## config.mk

```make
export PLATFORM = asap7
export DESIGN_NAME = piso_tx
export DESIGN_NICKNAME = d
export VERILOG_FILES = /design/src/rtl/piso_tx.sv
export SDC_FILE = /design/constraint.sdc
export NUM_CORES = 1
export LEC_CHECK = 0
export BUFFER_PORTS_ARGS = -buffer_cell BUFx2_ASAP7_75t_R
export CORE_MARGIN = 1
export CORE_UTILIZATION = 30
export CORNER = BC
export DETAILED_ROUTE_END_ITERATION = 16
export PLACE_DENSITY = 0.54
export SLEW_MARGIN = 20
export SYNTH_ARGS = -nofsm -noshare
export SYNTH_HDL_FRONTEND = slang
export SYNTH_SLANG_ARGS = --single-unit
```

## constraint.sdc

```tcl
# times in ps, capacitances in fF
create_clock -name clk -period 190 [get_ports clk]
set_input_delay 19 -clock clk [delete_from_list [all_inputs] [get_ports clk]]
set_output_delay 19 -clock clk [all_outputs]
set_load 2 [all_outputs]
```

## src/rtl/piso_tx.sv

```systemverilog
// Parallel-in/serial-out transmitter with a valid/ready word input and a framed 1-bit output.
// Optional even-parity trailer bit is enabled by defining PIS_PARITY_EN.
module piso_tx #(
  parameter int unsigned WIDTH     = 4,
  parameter bit          MSB_FIRST = 1'b1
) (
  input  logic             clk,
  input  logic             rst,
  input  logic [WIDTH-1:0] data_in,
  input  logic             in_valid,
  output logic             in_ready,
  output logic             ser_out,
  output logic             ser_valid,
  output logic             ser_last,
  output logic             busy
);

  localparam int unsigned CNT_W = (WIDTH > 2) ? $clog2(WIDTH) : 1;

`ifdef PIS_PARITY_EN
  typedef enum logic [1:0] {IDLE, SHIFT, PARITY} state_t;
  logic parity_q, parity_d;
`else
  typedef enum logic {IDLE, SHIFT} state_t;
`endif

  state_t             state_q, state_d;
  logic [WIDTH-1:0]   shift_q, shift_d;
  logic [CNT_W-1:0]   cnt_q, cnt_d;
  logic               last_data;
  logic               accept;
  logic               head_bit;

  always_ff @(posedge clk or posedge rst) begin
    if (rst) begin
      state_q  <= IDLE;
      shift_q  <= '0;
      cnt_q    <= '0;
`ifdef PIS_PARITY_EN
      parity_q <= 1'b0;
`endif
    end else begin
      state_q  <= state_d;
      shift_q  <= shift_d;
      cnt_q    <= cnt_d;
`ifdef PIS_PARITY_EN
      parity_q <= parity_d;
`endif
    end
  end

  // Serial outputs decode registered state only; in_ready also looks at rst.
  always_comb begin
    head_bit  = MSB_FIRST ? shift_q[WIDTH-1] : shift_q[0];
    last_data = (state_q == SHIFT) && (cnt_q == CNT_W'(WIDTH - 1));
    ser_valid = (state_q != IDLE);
    busy      = (state_q != IDLE);
    ser_out   = 1'b0;
    if (state_q == SHIFT) ser_out = head_bit;
`ifdef PIS_PARITY_EN
    if (state_q == PARITY) ser_out = parity_q;
    ser_last = (state_q == PARITY);
`else
    ser_last = last_data;
`endif
    in_ready = ~rst & ((state_q == IDLE) | ser_last);
    accept   = in_valid & in_ready;
  end

  always_comb begin
    state_d  = state_q;
    shift_d  = shift_q;
    cnt_d    = cnt_q;
`ifdef PIS_PARITY_EN
    parity_d = parity_q;
`endif
    case (state_q)
      SHIFT: begin
        shift_d = MSB_FIRST ? {shift_q[WIDTH-2:0], 1'b0} : {1'b0, shift_q[WIDTH-1:1]};
        cnt_d   = cnt_q + CNT_W'(1);
        if (last_data) begin
`ifdef PIS_PARITY_EN
          state_d = PARITY;
`else
          state_d = IDLE;
`endif
        end
      end
`ifdef PIS_PARITY_EN
      PARITY:  state_d = IDLE;
`endif
      default: state_d = IDLE;
    endcase
    // Accept is only possible in IDLE or on the frame's last cycle, so it overrides cleanly.
    if (accept) begin
      state_d  = SHIFT;
      shift_d  = data_in;
      cnt_d    = '0;
`ifdef PIS_PARITY_EN
      parity_d = ^data_in;
`endif
    end
  end

endmodule

```

==> results of run 1 <==
[sequential cells by signal, summed over array words and instances, names as in the netlist]
register / flops
shift_q: 4
cnt_q: 2
busy: 1
[stage by stage]
stage	hold slack, ps	util [%]	worst slack, ps	instances	power, W
after CTS	3.868	42.07	32.07	90	0.0003767
final	4.397	42.07	33.08	90	0.0003735
after floorplan	7.216	-	42.55	44	0.0003050
after global placement	28.33	40.17	39.88	85	0.0003280
after detailed placement	28.26	40.17	37.48	85	0.0003269
after global routing	3.521	42.07	28.53	90	0.0003891
[power groups by stage]
| stage | Clock [W] | Combinational, W | Sequential (W) |
|---|---|---|---|
| 2_1_floorplan | 0 | 0.000182 | 0.000123 |
| 3_3_place_gp | 0 | 0.000194 | 0.000134 |
| 3_5_place_dp | 0 | 0.000193 | 0.000134 |
| 4_1_cts | 0.0000499 | 0.000194 | 0.000133 |
| 5_1_grt | 0.0000527 | 0.000202 | 0.000135 |
| 6_report | 0.0000488 | 0.000193 | 0.000132 |
[routing by layer]
metal | routed length [um] | global-route usage [%] | part of all wire (%) | up-vias
M1 | - | - | - | 154
M2 | 38 | 7.260 | 40 | 212
M3 | 42 | 5.054 | 45 | 21
M4 | 7 | 1.700 | 7.4 | 9
M5 | 5 | 2.152 | 5.3 | 0
M6 | 0 | 0 | 0 | 0
M7 | 0 | 0 | 0 | -
[worst max-delay path, cell delays in order (launching register included)]
cell and delay, ps:
DFFASRHQNx1 60, BUFx3 25, NOR2x1 8, BUFx2 16
[layout by cell type, fill, tap and decap left out]
cell type / instances
XNOR2x2: 1
INVx1: 1
BUFx2: 16
AO21x2: 4
OA211x2: 1
INVx3: 1
NOR2x1: 5
NOR2x2: 1
AND2x2: 4
OR2x2: 1
BUFx3: 1
AOI211x1: 3
TIEHIx1: 7
DFFASRHQNx1: 7
OR3x1: 1
AO21x1: 1
INVx2: 1
NOR3x1: 1
XOR2x2: 1
[worst max-delay path by stage]
stage | startpoint | end | slack (ps) | cells past startpoint
detailed placement | cnt_q[1] | shift_q[2] | 37 | 4
global route | busy | ser_out | 29 | 3
floorplan | cnt_q[1] | shift_q[1] | 43 | 5
finish | busy | ser_out | 33 | 3
CTS | busy | ser_out | 32 | 3
global placement | cnt_q[1] | shift_q[3] | 40 | 4
[cells by family after synthesis]
logic type,count (synthesis),synth area share (%)
AND/OR/NAND/NOR,13,21.27
AO/OA/AOI/OAI,9,19.07
flip-flops,7,44.50
buffers and inverters,6,9.046
XOR/XNOR,2,5.379
other,1,0.7335
[area by class of cell]
cell class,count,area share [%]
flip-flops and latches,7,32.97
clock buffers,4,3.623
inverters,3,2.174
well taps,32,11.59
tie cells,7,3.804
multi-input cells,24,33.88
repair buffers,13,11.96
==> out/results.txt, run 1 <==
Routed via count: 396
First DRT Iteration DRCs: 3
Area growth from synthesis to layout: 34.97%
Global-route wire length before repair: 167 um
Die width: 6.458 um
Layout Nets: 66
Worst slew pin tran: 48.91 ps
Congestion Overflow GR: 0
RSZ-0062 raised after global routing: false
Post-Syn Area: 5.963 sq um
Largest net degree at the start of global routing: 12
Ant diodes: 0
CTS Root Buffer Type: BUFx2
Slew margin rel.: 84.72%
Worst hold path cell count: 2
1st-pass router iterations: 2
Worst-path fanout max: 7
Internal power: 0.0002359 W
Critical Path RT: 171 ps
Clock power share: 13.1%
Pwr dens: 46410 nW/um^2
Worst Setup Start Kind: register
Max Fclk: 6373 MHz
Fin crit share: 82.59%
Main synth FF type: DFFASRHQNx1
CTS tree: built
Area of the core: 19.13 sq um
DP HPWL: 74.70 um
Fill cell count: 118
Die height: 6.458 um
CTS Buf Count: 3
Reg2reg path depth: 4
Die area: 41.71 sq um
Max-cap violations: 0
Sum of negative setup slack: 0 ps
CP endpoint kind: output pin
DRC errors left: 0
Vias per cell: 4.400
Routed wire length: 94 um
Row cnt: 16
Crit path DAT: 138 ps
Post-route cell area: 8.048 sq um
Post-synthesis register bit count: 7
Syn avg cell area: 0.1569 sq um
GP Congestion: 0.4581
Clock skew: 1.261 ps
Sequential cell area: 2.654 sq um
# clock sinks: 7
Synth top area share: 44.50%
Fin. Hold Viols: 0
Critical path class: reg2out
Most frequent cell after synthesis: DFFASRHQNx1
Minimum clock period: 156.9 ps
Worst-Skew Late Latency: 27 ps
Ys async rst share: 100.0%
Placed Area: 7.684 sq um
Outcome: complete, no violations
Netlist cell types: 19
Post-CTS resize count: 0
Lkg Pwr: 3.470 nW
Sequential element share of the synthesized area: 44.50%
Routed wire per std cell: 1.044 um
Worst R2R Setup Slack: 36 ps
Port Buffers: 11
Top cell type by total area after synthesis: DFFASRHQNx1
Num ports: 12
CTS clk-pin slew, worst paths: 11 ps
FF-to-FF Start: cnt_q[1]
Most area-consuming cells after synthesis: DFFASRHQNx1 (44%), AOI211x1 (8.8%), NOR2x1 (7.3%)
Deepest clock path buffer count: 2
Number of global-route vias before repair: 396
Setup Buffers After CTS: 0
Hold Path Sink: shift_q[0]
YS warnings: 1
Post-synthesis cell count: 38
Max Slew Vio Count: 0
VDD IR max: 7.732 mV
Reg power frac: 35.3%
Fraction of layout instances using a drive strength above 1: 55.17%
Hold path startpoint: data_in[0]
Max H-tree Level: 1
Synth top cells by count: DFFASRHQNx1 (7), NOR2x1 (5), AND2x2 (4), AO21x2 (4), AOI211x1 (3)
Comb pwr share: 51.6%
Switch Pwr: 0.0001377 W
Multi-input logic area: 2.726 sq um
Switching Fraction: 36.85%
Tightest Hold Check Type: in2reg
Final setup fails: 0
DRT antenna net count: 0
Hold buffer count at CTS: 1
All-Layer GR Usage: 3.219%
Starting Density: 31.17%
Worst R2R End: shift_q[3]
Power figures use the tool's default switching activity.
==> run 2: changes to the inputs <==
- ABC_AREA: default -> 1
- PLACE_DENSITY: 0.54 -> 0.55
- clock period: 190 -> 140 ps (I/O delays scaled with it)
==> run 2 against run 1 <==
The run now ends with negative setup slack unresolved. Global-route usage increased by 0.29 points. Power up 45%. Setup slack worse by 35 ps. Sequential power is 5% higher. Synthesized cell count increased by 26%. Cell area increased by 22%. Final cell count grew 23%. Die area is 10% higher. Via count increased by 22%. Critical path depth grew 1.
==> out/results.txt, run 2 <==
Routed wire per std cell: 1.000 um
Routed via count: 484
Largest net degree at the start of global routing: 11
Synth top area share: 38.81%
Post-synthesis cell count: 48
GP Congestion: 0.4725
Clock skew: 1.259 ps
Die area: 45.89 sq um
Number of global-route vias before repair: 475
Deepest clock path buffer count: 2
DRC errors left: 0
Sum of negative setup slack: -3.666 ps
Final total power: 0.0005400 W
Post-Syn Area: 6.838 sq um
DRT antenna net count: 0
Fin crit share: 101.4%
Outcome: finished with violations
Max Slew Vio Count: 0
YS warnings: 1
First DRT Iteration DRCs: 6
RSZ-0062 raised after global routing: true
# clock sinks: 7
Main synth FF type: DFFASRHQNx1
Top cell type by total area after synthesis: DFFASRHQNx1
Lkg Pwr: 4.576 nW
Die width: 6.774 um
Row cnt: 17
Fill cell count: 120
CTS Buf Count: 3
Tightest Hold Check Type: in2reg
Worst slew pin tran: 44.91 ps
Worst-path fanout max: 3
CTS Root Buffer Type: BUFx2
Critical Path RT: 126 ps
Ys async rst share: 100.0%
Max H-tree Level: 1
Crit path DAT: 128 ps
Post-synthesis register bit count: 7
Layout Nets: 85
Commonest non-fill, non-tap cells in the layout: BUFx2 (15), BUFx3 (10), NOR2x1 (8), DFFASRHQNx1 (7), TIEHIx1 (7)
Final setup fails: 2
Max reg flops: 4
Sequential element share of the synthesized area: 38.81%
Critical path class: reg2out
Area of the core: 21.56 sq um
Minimum clock period: 142.0 ps
Max-cap violations: 0
Most area-consuming cells after synthesis: DFFASRHQNx1 (39%), NOR2x1 (12%), NOR3x1 (7.0%)
CP endpoint kind: output pin
CTS tree: built
Starting Density: 31.71%
Congestion Overflow GR: 0
Global-route wire length before repair: 196 um
Placed Area: 8.792 sq um
Setup WS post-layout: -1.986 ps
Die height: 6.774 um
Most frequent cell after synthesis: NOR2x1
Final core occ: 45.64%
Synth top cells by count: NOR2x1 (9), DFFASRHQNx1 (7), AOI21x1 (4), INVx1 (4), OAI21x1 (4)
Failing checks: negative setup slack
Final std cells w/o fill: 111
Worst-Skew Late Latency: 27 ps
Fraction of layout instances using a drive strength above 1: 48.05%
Pwr dens: 54870 nW/um^2
Area growth from synthesis to layout: 43.92%
Reg with most FFs: shift_q
1st-pass router iterations: 2
All-Layer GR Usage: 3.508%
Max Fclk: 7043 MHz
Routed wire length: 111 um
VDD IR max: 12.84 mV
Slew margin rel.: 85.97%
Port Buffers: 11
Netlist cell types: 19
Placed Instances: 99
Worst Setup Start Kind: register
Fin. Hold Viols: 0
Ant diodes: 0
Post-route cell area: 9.842 sq um
DP HPWL: 91.30 um
CTS clk-pin slew, worst paths: 11 ps
Vias per cell: 4.360
Most common cell after layout, fill and taps aside: BUFx2
Num ports: 12
Syn avg cell area: 0.1425 sq um
## run 2: final cells by class
class	count	area, sq um	area share [%]
tap	34	0.9914	10.07
clock buffer	4	0.2916	2.963
sequential	7	2.654	26.96
inverter	6	0.3791	3.852
tie	7	0.3062	3.111
timing repair buffer	22	1.823	18.52
multi-input combinational	31	3.397	34.52
## run 2: where the power goes
part / switching [W] / leakage (nW) / total, W / internal (W)
Sequential: 0.0000203 / 0.790 / 0.000139 / 0.000118
Clock: 0.0000282 / 0.174 / 0.0000658 / 0.0000376
Combinational: 0.000166 / 3.61 / 0.000336 / 0.000170
Total: 0.000214 / 4.58 / 0.000540 / 0.000326
## run 2: layer usage
layer	up-vias	global-route usage, %	routed length [um]
M7	-	0	0
M6	0	0	0
M5	0	1.675	3
M4	6	2.502	15
M3	19	5.861	44
M2	259	7.459	48
M1	200	-	-
## run 2: repair_timing
action	in CTS	in global routing
endpoints found under the hold margin	7	2
endpoints found under the setup margin	3	6
hold buffers	1	2
resized for setup	5	1
pin swaps	1	2
setup buffers	5	1
## run 2: worst max-delay path: stages, from the launching register on
cell and delay [ps]:
DFFASRHQNx1 42, BUFx3 21, BUFx6f 15, NOR2x1 7, BUFx3 14
## run 2: logic make-up (layout without fill, tap and decap cells)
kind of cell / Yosys count / in the layout / synth area share [%]
simple gates: 17 / 17 / 25.80
other cells: 1 / 7 / 0.6397
flops: 7 / 7 / 38.81
xor+xnor: 1 / 1 / 2.345
compound gates: 13 / 13 / 20.68
buf+inv: 9 / 32 / 11.73
## run 2: final timing paths
path | cells past startpoint | start | endpoint | slack, ps
worst min register to register | 2 | shift_q[3] | shift_q[3] | 50
worst min-delay path | 3 | data_in[1] | shift_q[1] | 3
worst max register to register | 5 | cnt_q[0] | shift_q[3] | 1
max in group asynchronous | 3 | rst | shift_q[1] | 123
worst max-delay path | 4 | busy | ser_out | -2
min in group asynchronous | 3 | rst | cnt_q[0] | 4
## run 2: stage by stage
stage	setup slack [ps]	hold slack, ps
after global routing	-7.370	2.110
after CTS	-2.445	0.3518
after detailed placement	6.744	25.74
final	-1.986	3.073
after global placement	7.015	26.02
after floorplan	9.882	11.79
==> run 3: changes to the inputs <==
- ABC_AREA: 1 -> default
==> run 3 against run 2 <==
The run still ends with negative setup slack unresolved. Sequential share of layout area up 0.57 points. Clock skew down 0.13 ps. Wire length down 2.7%. Core utilization up 4.7 points. Count of clock-buffer cells in the layout unchanged. Critical path depth unchanged. Register-to-register slack worse by 3 ps. Critical endpoint is now ser_last.
==> out/results.txt, run 3 (synthesis gave the netlist of run 1 again) <==
Crit path DAT: 137 ps
Lkg Pwr: 4.773 nW
Die area: 41.71 sq um
Fraction of layout instances using a drive strength above 1: 65.33%
Failing checks: negative setup slack
Layout Nets: 83
Largest net degree at the start of global routing: 10
Number of global-route vias before repair: 494
RSZ-0062 raised after global routing: true
Sum of negative setup slack: -22.25 ps
Worst slew pin tran: 34.49 ps
DRT antenna net count: 0
Critical path class: reg2out
Reg with most FFs: shift_q
CTS tree: built
Global-route wire length before repair: 197 um
Routed length on M2: 41 um
Slew margin rel.: 89.22%
Max-cap violations: 0
Port Buffers: 11
Minimum clock period: 150.7 ps
Commonest non-fill, non-tap cells in the layout: BUFx3 (18), BUFx2 (15), DFFASRHQNx1 (7), TIEHIx1 (7), NOR2x1 (5)
Critical Path RT: 126 ps
WL M3: 50 um
Worst-Skew Late Latency: 28 ps
Fin crit share: 107.7%
Outcome: finished with violations
Clock power share: 10.8%
Sequential cell area: 2.654 sq um
Ant diodes: 0
1st-pass router iterations: 2
Tightest Hold Check Type: in2async
CTS Root Buffer Type: BUFx2
First DRT Iteration DRCs: 2
Setup WS post-layout: -10.71 ps
Die height: 6.458 um
DP HPWL: 82.70 um
Clock skew: 1.128 ps
Max Slew Vio Count: 0
Routed via count: 460
Num ports: 12
Vias per cell: 4.299
Multi-input logic area: 2.726 sq um
Fill cell count: 101
M4 Wirelength: 7 um
VDD IR max: 14.28 mV
Fin. Hold Viols: 0
Most common cell after layout, fill and taps aside: BUFx3
Worst R2R End: cnt_q[1]
FF-to-FF Start: cnt_q[1]
Worst Setup Start Kind: register
Area of the core: 19.13 sq um
Final setup fails: 6
Comb pwr share: 63.2%
# clock sinks: 7
CTS Buf Count: 3
Final total power: 0.0006201 W
Internal power: 0.0004085 W
Switching Fraction: 34.12%
Routed wire per std cell: 1.009 um
Worst R2R Setup Slack: -2 ps
Pwr dens: 64340 nW/um^2
Row cnt: 16
Deepest clock path buffer count: 2
Congestion Overflow GR: 0
CTS clk-pin slew, worst paths: 11 ps
Critical path origin: cnt_q[1]
Starting Density: 31.17%
Max Fclk: 6635 MHz
Area growth from synthesis to layout: 61.62%
CP endpoint kind: output pin
Crit path to: ser_last
Routed wire length: 108 um
Die width: 6.458 um
All-Layer GR Usage: 3.952%
GP Congestion: 0.4624
Max H-tree Level: 1
Worst-path fanout max: 2
Switch Pwr: 0.0002116 W
DRC errors left: 0
Reg power frac: 26.0%
Reg2reg path depth: 5
DR top layer: M5
Max reg flops: 4
==> run 3: worst min-delay path by stage <==
stage	start	cells after the start	endpoint	slack (ps)
floorplan	rst	1	busy	2
global placement	data_in[0]	2	shift_q[0]	29
global route	data_in[0]	3	shift_q[0]	11
detailed placement	data_in[0]	2	shift_q[0]	29
CTS	data_in[0]	3	shift_q[0]	11
finish	rst	4	busy	11
==> run 3: layout make-up <==
cell class	count	area share (%)
Clock buffer	4	3.026
Inverter	3	2.421
Multi-Input combinational cell	24	28.29
Sequential cell	7	27.53
Tap cell	32	9.682
Tie cell	7	3.177
Timing Repair Buffer	30	25.87
==> run 3: per-stage QoR <==
| step | utilization, % | instances | hold WS (ps) | instance area, sq um | worst slack, ps |
|---|---|---|---|---|---|
| global route | 50.38 | 107 | 10.62 | 9.637 | -14.64 |
| floorplan | - | 44 | 2.216 | 6.226 | -7.104 |
| global placement | 43.67 | 92 | 29.16 | 8.354 | 1.318 |
| CTS | 49.16 | 105 | 10.56 | 9.404 | -12.21 |
| finish | 50.38 | 107 | 10.99 | 9.637 | -10.71 |
| detailed placement | 43.67 | 92 | 29.20 | 8.354 | 0.9029 |
==> run 3: routing by layer <==
| layer | GRT usage (%) | vias up |
|---|---|---|
| M5 | 3.279 | 0 |
| M1 | - | 188 |
| M2 | 8.062 | 233 |
| M7 | 0 | - |
| M6 | 0 | 0 |
| M4 | 1.800 | 14 |
| M3 | 6.662 | 25 |
==> run 3: repair_timing <==
item	in CTS	in global routing
gates resized for setup	3	7
setup endpoints to repair	7	9
pin swaps	4	3
hold endpoints to repair	11	0
setup buffers	4	3
hold buffers	5	0
==> run 3: power groups by stage <==
stage	clock (W)	combinational (W)	sequential, W
5_1_grt	0.0000706	0.000411	0.000165
3_3_place_gp	0	0.000325	0.000165
6_report	0.0000669	0.000392	0.000161
4_1_cts	0.0000683	0.000367	0.000164
3_5_place_dp	0	0.000324	0.000165
2_1_floorplan	0	0.000248	0.000167
==> run 3: critical path: stages, from the launching register on <==
cell and delay, ps:
DFFASRHQNx1 49, BUFx3 19, OR3x1 21, INVx1 7, BUFx3 13
